### config.mk
export PLATFORM = asap7
export DESIGN_NAME = uart_fifo_mmio
export DESIGN_NICKNAME = d
export VERILOG_FILES = /design/src/rtl/uart_fifo_mmio.sv
export SDC_FILE = /design/constraint.sdc
export NUM_CORES = 1
export LEC_CHECK = 0
export BUFFER_PORTS_ARGS = -buffer_cell BUFx2_ASAP7_75t_R
export CAP_MARGIN = 10
export CORE_ASPECT_RATIO = 1.75
export CORE_MARGIN = 1
export CORE_UTILIZATION = 62
export CORNER = TC
export DETAILED_ROUTE_END_ITERATION = 16
export PLACE_DENSITY = 0.86
export SYNTH_ARGS = -nofsm -noshare
export SYNTH_HDL_FRONTEND = slang
export SYNTH_SLANG_ARGS = --single-unit
### constraint.sdc
# times in ps, capacitances in fF
create_clock -name clk -period 780 [get_ports clk]
set_clock_uncertainty 20 [all_clocks]
set_input_delay 0 -clock clk [delete_from_list [all_inputs] [get_ports clk]]
set_output_delay 0 -clock clk [all_outputs]
set_load 1 [all_outputs]
### src/rtl/uart_fifo_mmio.sv
// uart_fifo_mmio: memory-mapped 8N1 UART with TX/RX FIFOs, W1C status and level interrupt.
module uart_fifo_mmio #(
    parameter int ADDR_W = 32,
    parameter int XLEN = 32,
    parameter logic [31:0] BASE_ADDR = 32'h1000_0100,
    parameter int TX_DEPTH = 16,
    parameter int RX_DEPTH = 16,
    parameter logic [15:0] DIV_RESET = 16'd868
) (
    input  logic              clk,
    input  logic              rst,
    input  logic              mmio_req,
    input  logic              mmio_we,
    input  logic [ADDR_W-1:0] mmio_addr,
    input  logic [XLEN-1:0]   mmio_wdata,
    output logic [XLEN-1:0]   mmio_rdata,
    output logic              mmio_ready,
    input  logic              uart_rx,
    output logic              uart_tx,
    output logic              irq
);
    localparam logic [ADDR_W-1:0] BASE = ADDR_W'(BASE_ADDR);
    localparam int TAW = $clog2(TX_DEPTH);
    localparam int RAW = $clog2(RX_DEPTH);
    typedef enum logic [1:0] {IDLE, START, DATA, STOP} state_t;
    logic [7:0] tx_mem [TX_DEPTH];
    logic [7:0] rx_mem [RX_DEPTH];
    logic [TAW-1:0] tx_wp, tx_rp;
    logic [TAW:0] tx_cnt;
    logic [RAW-1:0] rx_wp, rx_rp;
    logic [RAW:0] rx_cnt;
    logic [1:0] ctrl;
    logic [15:0] div, div_eff;
    logic [2:0] sticky, stat_clr;
    logic [7:0] off, stat, rx_head;
    logic [XLEN-1:0] rd_val;
    logic hit, wr, rd, tx_full, tx_empty, rx_full, rx_empty, tx_push, tx_pop, tx_drop_set;
    logic rx_pop, rx_push, rx_good, rx_ovr_set, rx_ferr_set, tx_active, tx_busy, tx_last, rx_last, rx_half;
    state_t ts, rs;
    logic [15:0] tcnt, tdiv, rcnt, rdiv;
    logic [2:0] tbit, rbit;
    logic [7:0] tsh, rsh;
    logic tx_q, s1, s2, s2_d;
    logic unused_bits;
    assign unused_bits = ^mmio_wdata[XLEN-1:16];
    assign hit = mmio_req && mmio_addr[ADDR_W-1:8] == BASE[ADDR_W-1:8];
    assign off = mmio_addr[7:0];
    assign wr = hit && mmio_we;
    assign rd = hit && !mmio_we;
    assign tx_full = tx_cnt == (TAW+1)'(TX_DEPTH);
    assign tx_empty = tx_cnt == '0;
    assign rx_full = rx_cnt == (RAW+1)'(RX_DEPTH);
    assign rx_empty = rx_cnt == '0;
    assign rx_head = rx_mem[rx_rp];
    assign div_eff = div < 16'd4 ? 16'd4 : div;
    assign tx_push = wr && off == 8'h00 && !tx_full;
    assign tx_drop_set = wr && off == 8'h00 && tx_full;
    assign rx_pop = rd && off == 8'h04 && !rx_empty;
    assign stat_clr = (wr && off == 8'h08) ? mmio_wdata[7:5] : 3'b000;
    assign tx_active = ts != IDLE;
    assign tx_busy = tx_active || !tx_empty;
    assign stat = {sticky, rx_full, !rx_empty, tx_empty, tx_full, tx_busy};
    assign irq = (ctrl[0] && !rx_empty) || (ctrl[1] && tx_empty && !tx_active);
    assign uart_tx = tx_q;
    always_comb begin
        rd_val = !rd ? '0 :
                 off == 8'h04 ? XLEN'({!rx_empty, rx_empty ? 8'h00 : rx_head}) :
                 off == 8'h08 ? XLEN'(stat) :
                 off == 8'h0C ? XLEN'(ctrl) :
                 off == 8'h10 ? XLEN'(div) : '0;
    end
    always_ff @(posedge clk or posedge rst) begin
        if (rst) begin
            mmio_ready <= 1'b0;
            mmio_rdata <= '0;
            ctrl <= 2'b00;
            div <= DIV_RESET;
            sticky <= 3'b000;
        end else begin
            mmio_ready <= mmio_req;
            mmio_rdata <= rd_val;
            if (wr && off == 8'h0C) ctrl <= mmio_wdata[1:0];
            if (wr && off == 8'h10) div <= mmio_wdata[15:0];
            sticky <= (sticky & ~stat_clr) | {rx_ferr_set, tx_drop_set, rx_ovr_set};
        end
    end
    always_ff @(posedge clk) begin
        if (tx_push) tx_mem[tx_wp] <= mmio_wdata[7:0];
        if (rx_push) rx_mem[rx_wp] <= rsh;
    end
    always_ff @(posedge clk or posedge rst) begin
        if (rst) begin
            tx_wp <= '0;
            tx_rp <= '0;
            tx_cnt <= '0;
            rx_wp <= '0;
            rx_rp <= '0;
            rx_cnt <= '0;
        end else begin
            if (tx_push) tx_wp <= tx_wp + TAW'(1);
            if (tx_pop) tx_rp <= tx_rp + TAW'(1);
            tx_cnt <= tx_cnt + (TAW+1)'(tx_push) - (TAW+1)'(tx_pop);
            if (rx_push) rx_wp <= rx_wp + RAW'(1);
            if (rx_pop) rx_rp <= rx_rp + RAW'(1);
            rx_cnt <= rx_cnt + (RAW+1)'(rx_push) - (RAW+1)'(rx_pop);
        end
    end
    // A frame may start straight out of STOP so back-to-back bytes have no idle gap.
    assign tx_last = tcnt == tdiv - 16'd1;
    assign tx_pop = !tx_empty && (ts == IDLE || (ts == STOP && tx_last));
    always_ff @(posedge clk or posedge rst) begin
        if (rst) begin
            ts <= IDLE;
            tcnt <= '0;
            tdiv <= 16'd4;
            tbit <= '0;
            tsh <= '0;
            tx_q <= 1'b1;
        end else if (tx_pop) begin
            ts <= START;
            tsh <= tx_mem[tx_rp];
            tdiv <= div_eff;
            tcnt <= '0;
            tx_q <= 1'b0;
        end else if (tx_active) begin
            tcnt <= tx_last ? '0 : tcnt + 16'd1;
            if (tx_last) begin
                case (ts)
                    START: begin
                        ts <= DATA;
                        tbit <= '0;
                        tx_q <= tsh[0];
                    end
                    DATA: begin
                        tbit <= tbit + 3'd1;
                        tsh <= tsh >> 1;
                        tx_q <= tbit == 3'd7 ? 1'b1 : tsh[1];
                        if (tbit == 3'd7) ts <= STOP;
                    end
                    default: begin
                        ts <= IDLE;
                        tx_q <= 1'b1;
                    end
                endcase
            end
        end
    end
    // Data and stop bits are sampled mid-bit: half a bit after the start edge, then every DIV.
    assign rx_last = rcnt == rdiv - 16'd1;
    assign rx_half = rcnt == (rdiv >> 1) - 16'd1;
    assign rx_good = rs == STOP && rx_last && s2;
    assign rx_ferr_set = rs == STOP && rx_last && !s2;
    assign rx_push = rx_good && (!rx_full || rx_pop);
    assign rx_ovr_set = rx_good && rx_full && !rx_pop;
    always_ff @(posedge clk or posedge rst) begin
        if (rst) begin
            s1 <= 1'b1;
            s2 <= 1'b1;
            s2_d <= 1'b1;
            rs <= IDLE;
            rcnt <= '0;
            rdiv <= 16'd4;
            rbit <= '0;
            rsh <= '0;
        end else begin
            s1 <= uart_rx;
            s2 <= s1;
            s2_d <= s2;
            case (rs)
                IDLE: if (s2_d && !s2) begin
                    rs <= START;
                    rcnt <= '0;
                    rdiv <= div_eff;
                end
                START: begin
                    rcnt <= rx_half ? '0 : rcnt + 16'd1;
                    rbit <= '0;
                    if (rx_half) rs <= s2 ? IDLE : DATA;
                end
                DATA: begin
                    rcnt <= rx_last ? '0 : rcnt + 16'd1;
                    if (rx_last) begin
                        rsh <= {s2, rsh[7:1]};
                        rbit <= rbit + 3'd1;
                        if (rbit == 3'd7) rs <= STOP;
                    end
                end
                default: begin
                    rcnt <= rx_last ? '0 : rcnt + 16'd1;
                    if (rx_last) rs <= IDLE;
                end
            endcase
        end
    end
endmodule
==> results of run 1 <==
==> cells in the final DEF, fill, tap and decap left out, drive strengths merged, types with 3 or more instances in the layout <==
cell type,n
NOR3,5
OA222,3
OA211,89
XOR2,34
OA22,3
AO32,3
OR3,84
NAND3,6
OR5,17
AO221,4
AO21,129
AND4,29
OR4,37
AOI21,149
OA21,210
TIELO,16
TIEHI,158
OAI22,5
OR2,43
AND3,93
AND2,219
DFFHQN,256
AOI211,5
XNOR2,71
INV,176
NAND2,280
BUF,278
OAI21,25
NOR2,31
AND5,19
DFFASRHQN,158
AO22,3
==> through the flow <==
stage | std cells | instance area (sq um)
CTS | 2868 | 347.4
finish | 2869 | 347.5
floorplan | 2561 | 328.3
global placement | 2677 | 327.4
global route | 2869 | 347.5
detailed placement | 2677 | 327.4
==> cells by family after synthesis <==
logic type | synth area share
other | 0.0002727
AO/OA/AOI/OAI | 0.2138
XOR/XNOR | 0.05249
AND/OR/NAND/NOR | 0.2445
flip-flops | 0.4194
buffers and inverters | 0.06826
adder cells (fa/ha/maj) | 0.001273
==> synth_stat cells, types with 4 or more instances <==
master,instances,share of area
AND5x1_ASAP7_75t_R,19,0.0069
NOR2x1_ASAP7_75t_R,31,0.0085
OAI22x1_ASAP7_75t_R,5,0.0023
NAND2x1_ASAP7_75t_R,280,0.076
OA21x2_ASAP7_75t_R,210,0.067
OR2x2_ASAP7_75t_R,43,0.012
XNOR2x2_ASAP7_75t_R,71,0.035
OR4x1_ASAP7_75t_R,28,0.0089
AND2x2_ASAP7_75t_R,219,0.060
AND3x1_ASAP7_75t_R,93,0.025
DFFASRHQNx1_ASAP7_75t_R,158,0.19
DFFHQNx1_ASAP7_75t_R,256,0.23
AOI211x1_ASAP7_75t_R,5,0.0027
OR3x1_ASAP7_75t_R,84,0.023
OR5x1_ASAP7_75t_R,17,0.0062
AO21x1_ASAP7_75t_R,129,0.035
OA211x2_ASAP7_75t_R,89,0.032
BUFx2_ASAP7_75t_R,194,0.044
AOI21x1_ASAP7_75t_R,149,0.054
AO221x1_ASAP7_75t_R,4,0.0018
NOR3x1_ASAP7_75t_R,5,0.0025
OAI21x1_ASAP7_75t_R,25,0.0091
OR4x2_ASAP7_75t_R,9,0.0033
INVx1_ASAP7_75t_R,172,0.023
NAND3x1_ASAP7_75t_R,6,0.0030
XOR2x2_ASAP7_75t_R,34,0.017
AND4x1_ASAP7_75t_R,29,0.0092
==> registers in the layout (all words and copies together) (netlist names), 4 cells and up <==
signal and cells:
tdiv 16, tx_wp 4, rcnt 16, tx_mem 128, rdiv 16, tx_rp 4
tcnt 16, rx_rp 4, rsh 8, div 16, rx_mem 128, rx_cnt 5
rx_wp 4, tsh 8, tx_cnt 5, mmio_rdata 16
==> power by group through the flow <==
stage          clock (mW)  sequential [mW]  combinational, mW
6_report            0.435            0.590              0.117
5_1_grt             0.452            0.590              0.123
4_1_cts             0.436            0.591              0.115
3_5_place_dp            0            0.609              0.105
3_3_place_gp            0            0.608              0.103
2_1_floorplan           0            0.596              0.108
==> worst max-delay path: stages (launching register included) <==
cell                     delay, ps
DFFASRHQNx1_ASAP7_75t_R         89
AND5x1_ASAP7_75t_R              46
OR5x1_ASAP7_75t_R               61
OR5x1_ASAP7_75t_R               87
AO21x1_ASAP7_75t_R              42
OR5x1_ASAP7_75t_R              114
OR4x2_ASAP7_75t_R               83
AND2x2_ASAP7_75t_R              30
AOI21x1_ASAP7_75t_R             12
==> what timing repair did <==
action / 4_1_cts / 5_1_grt
hold endpoints to repair: 327 / 2
hold buffers: 156 / 1
setup endpoints to repair: 0 / 0
==> path summary, 6_finish.rpt <==
kind / to / cells past startpoint
min in group asynchronous: mmio_rdata[15]$_DFF_PP0_ / 8
worst max-delay path: rx_mem[14][1]$_DFFE_PP_ / 8
worst max register to register: rx_mem[14][1]$_DFFE_PP_ / 8
max in group asynchronous: s2_d$_DFF_PP1_ / 9
worst min-delay path: s1$_DFF_PP1_ / 8
worst min register to register: s2$_DFF_PP1_ / 1
==> layer usage <==
metal / global-route usage / vias to the layer above / share of wire
M7: 0 / - / 0
M6: 0 / 0 / 0
M5: 0.03231 / 0 / 0.035
M4: 0.01924 / 152 / 0.092
M3: 0.3038 / 1352 / 0.56
M2: 0.2598 / 12130 / 0.31
M1: - / 8324 / -
==> layout make-up <==
class / instances / area share
Multi-Input combinational cell: 1605 / 0.4728
Sequential cell: 414 / 0.3872
Tap cell: 222 / 0.01863
Tie cell: 174 / 0.02190
Clock buffer: 31 / 0.02383
Inverter: 172 / 0.02182
Timing Repair Buffer: 247 / 0.05296
Clock inverter: 4 / 0.0008392
==> impl_summary.md, run 1 <==
Critical path
The worst path required time is 832 ps. The arrival time of the worst setup path is 681 ps. The element type at the critical path start is a flip-flop. Along the worst path, the maximum fanout reaches 23. The critical path class is flip-flop to flip-flop.

In this run the worst setup path begins at rx_cnt[1]$_DFF_PP0_. The slack of the worst reg-to-reg path is 151 ps. The capturing element type of the critical path is a flip-flop. The startpoint of the lowest-slack register-to-register path is rx_cnt[1]$_DFF_PP0_.

STA
The relative slew slack is 0.2117. The count of pins over their slew limit is 0. Based on the critical path, the design can be clocked at up to 1591 MHz. The number of hold violations in the final report came to 0. Setup violations remaining at the end of the flow were counted as 0.

The slack of the critical path is 151.5 ps. At the pin with the least slew margin, the transition time is 252.3 ps. Setup repair after global routing left no endpoint under its margin. The final worst hold slack is 3.423 ps. The minimum clock period is 628.5 ps. Summed over all failing endpoints, the final setup total negative slack is 0 ps. The post-route fraction of the period consumed by the critical path is 0.8058.

Final layout
The share of layout cells above drive strength 1 is 0.3661. Registers take 134.5 sq um. Summing all multi-input logic gate instances after layout gives 164.3 sq um. The relative area change from synthesis to final layout is 8.308%. The fill cell total of the finished layout is 2424.

The final core utilization is 0.6773. The number of nets at the end of the flow is 2705. 0 antenna diodes ended up in the layout.

Power and ir drop
The part of the power in combinational logic is 0.102. The static leakage is 345.3 nW. The share of total power dissipated in sequential elements is 0.517. The switching portion of total power is 0.2556. The power density over the cells is 3288 nW/um^2. In this run the power spent charging and discharging nets is 0.2920 mW. Of the total power, the clock network draws 0.381.

The highest ir drop seen on vdd is 2.748 mV. The internal power contribution is 0.8501 mW. Overall power consumption after layout is estimated at 1.142 mW.

Clock network
The number of post-CTS setup repair buffers is 0. Clock-pin slew was measured on the worst setup and hold paths at 22 ps. The worst-case clock buffer depth is 3. The number of H-tree levels is 1. The clock root buffer is BUFx8_ASAP7_75t_R. The tree built by TritonCTS fans out to 414 sinks. In this run, post-CTS repair resized a total of 0 instances. The clock insertion delay at the later pin of the skew report is 95 ps. The CTS tree is built. In this run, CTS created clock tree buffers numbering 20.

Route
Detailed routing placed a total of 3.724 mm of wire on M3. Wires add up to 6.606 mm. The residual antenna-violating net count after detailed routing is 0. The final routed DRC violation total is 0. The per-cell via count in the routed design is 7.652. In the final routing, the length of wire on M2 measures 2.038 mm. The count of routing violations after the opening detailed-route iteration is 698.

The via total after detailed routing is 21950. Dividing the detail-routed wire length by the instance count gives 2.303 microns. The M4 layer wire length in the routed design is 609 microns.

The pre-antenna-repair detailed-routing pass consisted of 4 iterations.

Logic synthesis
The cell count after synthesis came out at 2389. The number of distinct library cell variants in the gate-level netlist after synthesis is 41. The share of the yosys chip area belonging to registers is 0.4194.

The count of synthesis-stage warnings from yosys is 1. The fraction of registers with async set/reset is 0.3816. In the synthesized netlist the dominant register cell turns out to be DFFHQNx1_ASAP7_75t_R. Averaged over all synthesized cells, the footprint is 0.1343 sq um. The post-synthesis register bit count is 414.

In this run the cell area of the synthesized design comes to 320.8 sq um.

Die
The floorplan core area is 513.0 sq um. The die area is 616.0 sq um. The x dimension of the die is 19.20 microns. After floorplanning, the core was divided into 111 placement rows. Measured along the y axis, the die boundary spans 32.09 microns. The starting density of the core is 0.6253.

In this run the count of I/O pins placed on the die edge is 104.

Worst hold path
The startpoint of the worst hold path is uart_rx. The worst hold path belongs to the class input port to flip-flop.

GRT
The total global routing track utilization is 0.1280. The pin count of the biggest net entering global routing is 81. The number of global-route vias before repair is 20560. The wire length of the first global-routing pass is 10.36 mm. The residual overflow from global routing is 0.

Place
The pre-CTS setup slack is 169.3 ps. Routability-driven placement finished with a final weighted congestion of 0.5944. Detailed placement finished with a half-perimeter wire length of 4.587 mm. The number of input and output port buffers inserted is 71.

Job
The max-cap violation count is 0.

Status
The flow ran to the end, and the final reports show no timing, DRC or antenna violations.
Note: power is estimated with default switching activity, not from simulation.
==> run 2: changes to the inputs <==
--- a/config.mk
+++ b/config.mk
@@ -9,10 +9,10 @@
 export CAP_MARGIN = 10
 export CORE_ASPECT_RATIO = 1.75
 export CORE_MARGIN = 1
-export CORE_UTILIZATION = 62
+export CORE_UTILIZATION = 56
 export CORNER = TC
 export DETAILED_ROUTE_END_ITERATION = 16
-export PLACE_DENSITY = 0.86
+export PLACE_DENSITY = 0.82
 export SYNTH_ARGS = -nofsm -noshare
 export SYNTH_HDL_FRONTEND = slang
 export SYNTH_SLANG_ARGS = --single-unit
==> constraint.sdc (replaced) <==
# times in ps, capacitances in fF
create_clock -name clk -period 570 [get_ports clk]
set_clock_uncertainty 20 [all_clocks]
set_input_delay 0 -clock clk [delete_from_list [all_inputs] [get_ports clk]]
set_output_delay 0 -clock clk [all_outputs]
set_load 1 [all_outputs]
==> run 2 against run 1 <==
Combinational power grew 40%. Register-to-register slack got worse by 120 ps. Die area increased by 9.8%. Critical endpoint is now rx_mem[6][0]$_DFFE_PP_. Highest routed layer is now M7.
==> impl_summary.md, run 2 (synthesis gave the netlist of run 1 again) <==
Critical path
The delay of the slowest cell on the worst path is 92 ps (-21 ps). The worst-path cell with the longest stage delay is DFFASRHQNx1_ASAP7_75t_R. The critical path is of the flip-flop to flip-flop type. The worst setup path is captured at a flip-flop. The largest fanout on the critical path is 23 (unchanged). The arrival time of the worst setup path is 588 ps (-93 ps). The element type at the critical path start is a flip-flop. The worst path required time is 620 ps (-212 ps). The signal on the critical path passes through AND4x1 > BUFx3 > AND2x2 > XNOR2x2 > OR5x1 > OR5x1 > BUFx3 > OR4x2 > AND2x2 > AOI21x1.

Clock network
The worst-case clock buffer depth is 3 (unchanged). The number of post-CTS setup repair buffers is 0 (unchanged). The clock transition at the registers of the reported paths came to 24 ps (+2 ps). The number of H-tree levels came to 1 (unchanged). The CTS tree is built. The hold buffer count at CTS is 145 (-7.1%). The root buffer cell chosen for the clock tree is BUFx8_ASAP7_75t_R. The number of sinks driven by the clock tree came to 414 (unchanged). The clock insertion delay at the later pin of the skew report was 93 ps (-2 ps). The number of buffers added by the clock tree synthesis step came to 20 (unchanged).

Place
The placed standard-cell area is 330.1 sq um (+0.80%). The weighted congestion reported at the end of routability-driven placement came to 0.6101 (+2.6%). The cell count after placement is 2713 (+1.3%).

The number of input and output port buffers inserted is 71 (unchanged). The half-perimeter wire length of the detailed placement result is 4.508 mm (-1.7%). The pre-CTS setup slack is 39.17 ps (-130.1 ps).

Power and ir drop
The highest ir drop seen on vdd is 2.507 mV (-8.8%). The total power is 1.521 mW (+33%). The static leakage is 348.0 nW (+0.80%). The power density over the cells came to 4362 nW/um^2 (+33%).

Final layout
The share of layout cells above drive strength 1 is 0.3696 (+0.003572). The number of nets at the end of the flow is 2719 (+0.52%). Leaving out fill and tap cells, the most frequent cells in the layout are NAND2x1_ASAP7_75t_R (280), DFFHQNx1_ASAP7_75t_R (256), AND2x2_ASAP7_75t_R (219). The antenna diode instance count came to 0 (unchanged). The area occupied by multi-input gates is 164.3 sq um (unchanged). The final design area excluding fillers is 348.7 sq um (+0.34%). The final core utilization came to 0.6172 (-0.06006). The number of non-filler instances in the completed layout is 2894 (+0.87%).

In the final layout, the registers with the most flip-flops are rx_mem (128), tx_mem (128). The fill cell total of the finished layout is 2735 (+13%). The storage element area is 134.5 sq um (unchanged). Leaving out fill and tap cells, the most frequent cell in the layout is NAND2x1_ASAP7_75t_R. The relative area change from synthesis to final layout is 8.681%.

Die
The die area is 676.3 sq um (+9.8%). The number of cell rows is 116 (+4.5%). The die span in y is 33.66 microns (+4.9%). The starting density of the core came to 0.5679 (-0.05741).

The boundary pin count is 104 (unchanged). The floorplan core area is 564.9 sq um (+10%). The x dimension of the die was 20.09 microns (+4.7%).

Route
The via total after detailed routing was 21850 (-0.48%). The detailed router used layers up to and including M7. The number of iterations in the first detailed-routing pass came to 5 (+1). The per-cell via count in the routed design came to 7.549 (-1.3%).

The M4 layer wire length in the routed design is 607 microns (-0.33%). The residual antenna-violating net count after detailed routing is 0 (unchanged). The count of routing violations after the opening detailed-route iteration is 641 (-8.2%). The M3 routed wirelength is 3.613 mm (-3.0%). The M2 layer wirelength in the final routing is 2.140 mm (+5.0%). The detailed-route wire length per cell is 2.252 microns (-2.2%). The final routed DRC violation total is 0 (unchanged). The wire length reported by the detailed router is 6.517 mm (-1.3%).

Status
The flow ran to the end, and the final reports show no timing, DRC or antenna violations.

GRT
The wire length of the first global-routing pass is 10.30 mm (-0.55%). The number of global-route vias before repair was 20560 (-0.044%). The pin count of the biggest net entering global routing is 97 (+20%). The residual overflow from global routing is 0 (unchanged). The total global routing track utilization is 0.1135 (-0.01449).

Worst hold path
The path type of the worst min-delay path is input port to flip-flop.

STA
The setup TNS was 0 ps (unchanged). The minimum clock period is 537.6 ps (-90.96 ps). The count of pins over their slew limit is 0 (unchanged). The highest attainable clock frequency is 1860 MHz (+17%). The transition at the pin with the smallest max-transition slack came to 215.6 ps (-36.63 ps).

The number of hold violations in the final report is 0 (unchanged). The slack of the critical path is 32.43 ps (-119.0 ps). The count of endpoints failing setup in the final report is 0 (unchanged). Setup repair after global routing left no endpoint under its margin. The post-route fraction of the period consumed by the critical path is 0.9431 (+0.1373). The relative slew slack was 0.3261 (+0.1145). The final worst hold slack is 4.752 ps (+1.329 ps).

Job
The max-cap violation count was 0 (unchanged).
run 2: changes by cell type in the layout (fill, tap and decap cells not counted):
cell	before	now
BUFx2_ASAP7_75t_R	230	218
INVx4_ASAP7_75t_R	1	2
BUFx10_ASAP7_75t_R	2	0
BUFx6f_ASAP7_75t_R	2	3
INVx6_ASAP7_75t_R	0	1
CKINVDCx5p33_ASAP7_75t_R	0	1
BUFx4_ASAP7_75t_R	0	1
BUFx3_ASAP7_75t_R	18	43
BUFx24_ASAP7_75t_R	2	0
INVx5_ASAP7_75t_R	0	1
run 2: power by group:
| part | switching, mW | total, mW | internal, mW |
|---|---|---|---|
| Sequential | 0.0246 | 0.803 | 0.779 |
| Clock | 0.292 | 0.554 | 0.262 |
| Combinational | 0.0865 | 0.164 | 0.0770 |
| Total | 0.403 | 1.52 | 1.12 |
run 2: final timing paths:
path,depth (start not counted),startpoint,to,slack (ps)
hold reg to reg,1,s1$_DFF_PP1_,s2$_DFF_PP1_,27
hold / removal,6,mmio_wdata[2],tx_mem[5][2]$_DFFE_PP_,5
setup reg to reg,10,rdiv[1]$_DFFE_PP0P_,rx_mem[6][0]$_DFFE_PP_,32
max in group asynchronous,8,rst,s2$_DFF_PP1_,432
setup / recovery,10,rdiv[1]$_DFFE_PP0P_,rx_mem[6][0]$_DFFE_PP_,32
min in group asynchronous,8,rst,rcnt[15]$_DFFE_PP0P_,5
run 2: area by class of cell:
cell class / count / area share
Tap cell: 232 / 0.01940
Inverter: 172 / 0.02175
Sequential cell: 414 / 0.3859
Timing Repair Buffer: 261 / 0.05725
Clock inverter: 8 / 0.002635
Multi-Input combinational cell: 1605 / 0.4712
Clock buffer: 28 / 0.02007
Tie cell: 174 / 0.02183
run 2: layer usage:
metal | global-route usage | vias to the layer above
M1 | - | 8353
M2 | 0.2425 | 12160
M3 | 0.2654 | 1212
M4 | 0.01691 | 119
M5 | 0.02013 | 2
M6 | 0 | 2
M7 | 0.0006506 | -
run 2: critical path: cells and delay by family (launching register included):
kind | cells | cell delay [ps]
xor+xnor | 1 | 36
compound gates | 1 | 12
buf+inv | 2 | 67
flops | 1 | 92
simple gates | 6 | 275
==> run 3: changes to the inputs <==
--- a/config.mk
+++ b/config.mk
@@ -7,9 +7,11 @@
 export LEC_CHECK = 0
 export BUFFER_PORTS_ARGS = -buffer_cell BUFx2_ASAP7_75t_R
 export CAP_MARGIN = 10
+export CELL_PAD_IN_SITES_DETAIL_PLACEMENT = 0
+export CELL_PAD_IN_SITES_GLOBAL_PLACEMENT = 1
 export CORE_ASPECT_RATIO = 1.75
 export CORE_MARGIN = 1
-export CORE_UTILIZATION = 56
+export CORE_UTILIZATION = 45
 export CORNER = TC
 export DETAILED_ROUTE_END_ITERATION = 16
 export PLACE_DENSITY = 0.82
==> run 3 against run 2 <==
Sequential power fell by 0.5%. Non-clock buffer count rose by 13. Setup slack got worse by 5.1 ps. Count of clock-buffer cells in the layout rose by 6. First-iteration DRC count fell by 22%. Final area rose by 0.83%. Fmax fell by 0.94%. Sequential cell count did not move. Register-to-register slack got worse by 5 ps. Total power rose by 4.1%. Routed wire length rose by 4.3%. Critical path type unchanged. Largest cell class unchanged.
==> impl_summary.md, run 3 (synthesis gave the netlist of run 1 again) <==
STA
The setup TNS came to 0 ps (unchanged). The slack of the critical path is 27.33 ps (-5.095 ps). Setup repair after global routing left no endpoint under its margin.

The post-route fraction of the period consumed by the critical path came to 0.9520 (+0.008938). The count of pins over their slew limit is 0 (unchanged). The transition at the pin with the smallest max-transition slack was 237.5 ps (+21.87 ps).

The minimum clock period is 542.7 ps (+5.095 ps). The count of endpoints failing setup in the final report is 0 (unchanged). The number of hold violations in the final report is 0 (unchanged). The relative slew slack is 0.2578 (-0.06834). The highest attainable clock frequency is 1843 MHz (-0.94%). The final worst hold slack is 6.060 ps (+1.308 ps).

Worst hold path
The tightest min-delay check is of the input port to flip-flop type.

GRT
The number of global-route vias before repair is 20250 (-1.5%). The global-route M4 utilization came to 0.01262 (-0.004292). The wire length of the first global-routing pass was 10.52 mm (+2.1%).

The pin count of the biggest net entering global routing is 97 (unchanged). The M2 routing resource usage after global routing came to 0.2069 (-0.03561). The residual overflow from global routing is 0 (unchanged).

The M3 track utilization from global routing was 0.2327 (-0.03264). The layer with the highest usage after global routing is M3. The total global routing track utilization is 0.09789 (-0.01558).

Die
The floorplan core area is 707.0 sq um (+25%). The x dimension of the die is 22.18 microns (+10%). The die span in y is 37.32 microns (+11%).

The starting density of the core is 0.4538 (-0.1141). The die area is 827.9 sq um (+22%). The boundary pin count is 104 (unchanged). The number of cell rows is 130 (+12%).

Clock network
The number of H-tree levels came to 1 (unchanged). The root buffer cell chosen for the clock tree is BUFx8_ASAP7_75t_R. The CTS tree is built. The hold buffer count at CTS is 154 (+6.2%). The clock insertion delay at the later pin of the skew report was 95 ps (+2 ps). The clock transition at the registers of the reported paths is 21 ps (-2 ps). The number of buffers added by the clock tree synthesis step is 22 (+10%).

The worst-case clock buffer depth came to 3 (unchanged). The number of post-CTS setup repair buffers came to 0 (unchanged). The number of sinks driven by the clock tree is 414 (unchanged).

Route
The number of iterations in the first detailed-routing pass is 3 (-2). The wire length reported by the detailed router is 6.800 mm (+4.3%). The count of routing violations after the opening detailed-route iteration was 500 (-22%). The detailed-route wire length per cell is 2.314 microns (+2.7%). The residual antenna-violating net count after detailed routing is 0 (unchanged). The via total after detailed routing is 21610 (-1.1%). The per-cell via count in the routed design is 7.354 (-2.6%). The final routed DRC violation total is 0 (unchanged).

Power and ir drop
The highest ir drop seen on vdd was 2.316 mV (-7.6%). The power density over the cells came to 4503 nW/um^2 (+3.2%). The total power is 1.583 mW (+4.1%). The static leakage is 351.5 nW (+1.0%).

Place
The placed standard-cell area is 331.2 sq um (+0.35%). The half-perimeter wire length of the detailed placement result was 4.695 mm (+4.2%). The number of input and output port buffers inserted came to 71 (unchanged). The weighted congestion reported at the end of routability-driven placement came to 0.5747 (-5.8%). The pre-CTS setup slack was 34.80 ps (-4.377 ps). The cell count after placement came to 2745 (+1.2%).

Final layout
The largest registers in the layout are rx_mem (128), tx_mem (128). The number of non-filler instances in the completed layout is 2939 (+1.6%). The final design area excluding fillers is 351.5 sq um (+0.83%). The number of nets at the end of the flow is 2734 (+0.55%). The library cell used most frequently in the layout, excluding fill and tap cells, is NAND2x1_ASAP7_75t_R. The share of layout cells above drive strength 1 is 0.3736 (+0.004000). The antenna diode instance count is 0 (unchanged). The fill cell total of the finished layout came to 3478 (+27%).

In the layout the commonest cells are NAND2x1_ASAP7_75t_R (280), DFFHQNx1_ASAP7_75t_R (256), BUFx2_ASAP7_75t_R (231). The relative area change from synthesis to final layout is 9.580%. The final core utilization is 0.4972 (-0.1200).

Critical path
The slack of the worst reg-to-reg path is 27 ps (-5 ps). STA classifies the critical path endpoint as a flip-flop. The arrival time of the worst setup path is 589 ps (about the same). The worst path required time is 616 ps (-4 ps). The element type at the critical path start is a flip-flop. The largest fanout on the critical path was 44 (+91%).

The critical path class is flip-flop to flip-flop.

Status
The flow ran to the end, and the final reports show no timing, DRC or antenna violations.

Job
The max-cap violation count is 0 (unchanged).
run 3: report_power, final:
part | total, mW | internal [mW] | leakage [nW] | switching [mW]
clock | 0.609 | 0.313 | 13.6 | 0.296
combinational | 0.174 | 0.0808 | 256 | 0.0929
sequential | 0.799 | 0.780 | 81.6 | 0.0189
run 3: path summary, 6_finish.rpt:
kind	cells past startpoint	to	from
worst max-delay path	10	uart_tx$_DFFE_PP1P_	tdiv[3]$_DFFE_PP0P_
worst min-delay path	6	div[3]$_DFFE_PP0P_	mmio_wdata[3]
worst max register to register	10	uart_tx$_DFFE_PP1P_	tdiv[3]$_DFFE_PP0P_
worst min register to register	1	s2$_DFF_PP1_	s1$_DFF_PP1_
max in group asynchronous	9	div[6]$_DFFE_PP1P_	rst
min in group asynchronous	9	rcnt[3]$_DFFE_PP0P_	rst
run 3: critical path: stages (launching register included):
cell	delay [ps]
DFFASRHQNx1_ASAP7_75t_R	61
AND4x1_ASAP7_75t_R	74
BUFx3_ASAP7_75t_R	38
OA211x2_ASAP7_75t_R	28
OA21x2_ASAP7_75t_R	21
OR5x1_ASAP7_75t_R	22
OA31x2_ASAP7_75t_R	43
BUFx3_ASAP7_75t_R	71
AO21x1_ASAP7_75t_R	82
AOI21x1_ASAP7_75t_R	26
AOI21x1_ASAP7_75t_R	17
run 3: area by class of cell:
class	instances	area, sq um	area share
inverter	172	7.582	0.02157
multi-input combinational	1605	164.3	0.4673
clock buffer	34	8.471	0.02410
tie	174	7.611	0.02165
sequential	414	134.5	0.3827
clock inverter	6	0.5103	0.001452
tap	260	7.582	0.02157
timing repair buffer	274	20.97	0.05964
run 3: layer usage:
metal	vias to the layer above	wire (microns)
M1	8386	-
M2	12220	2340
M3	927	3845
M4	75	479
M5	3	130
M6	0	3
M7	-	0
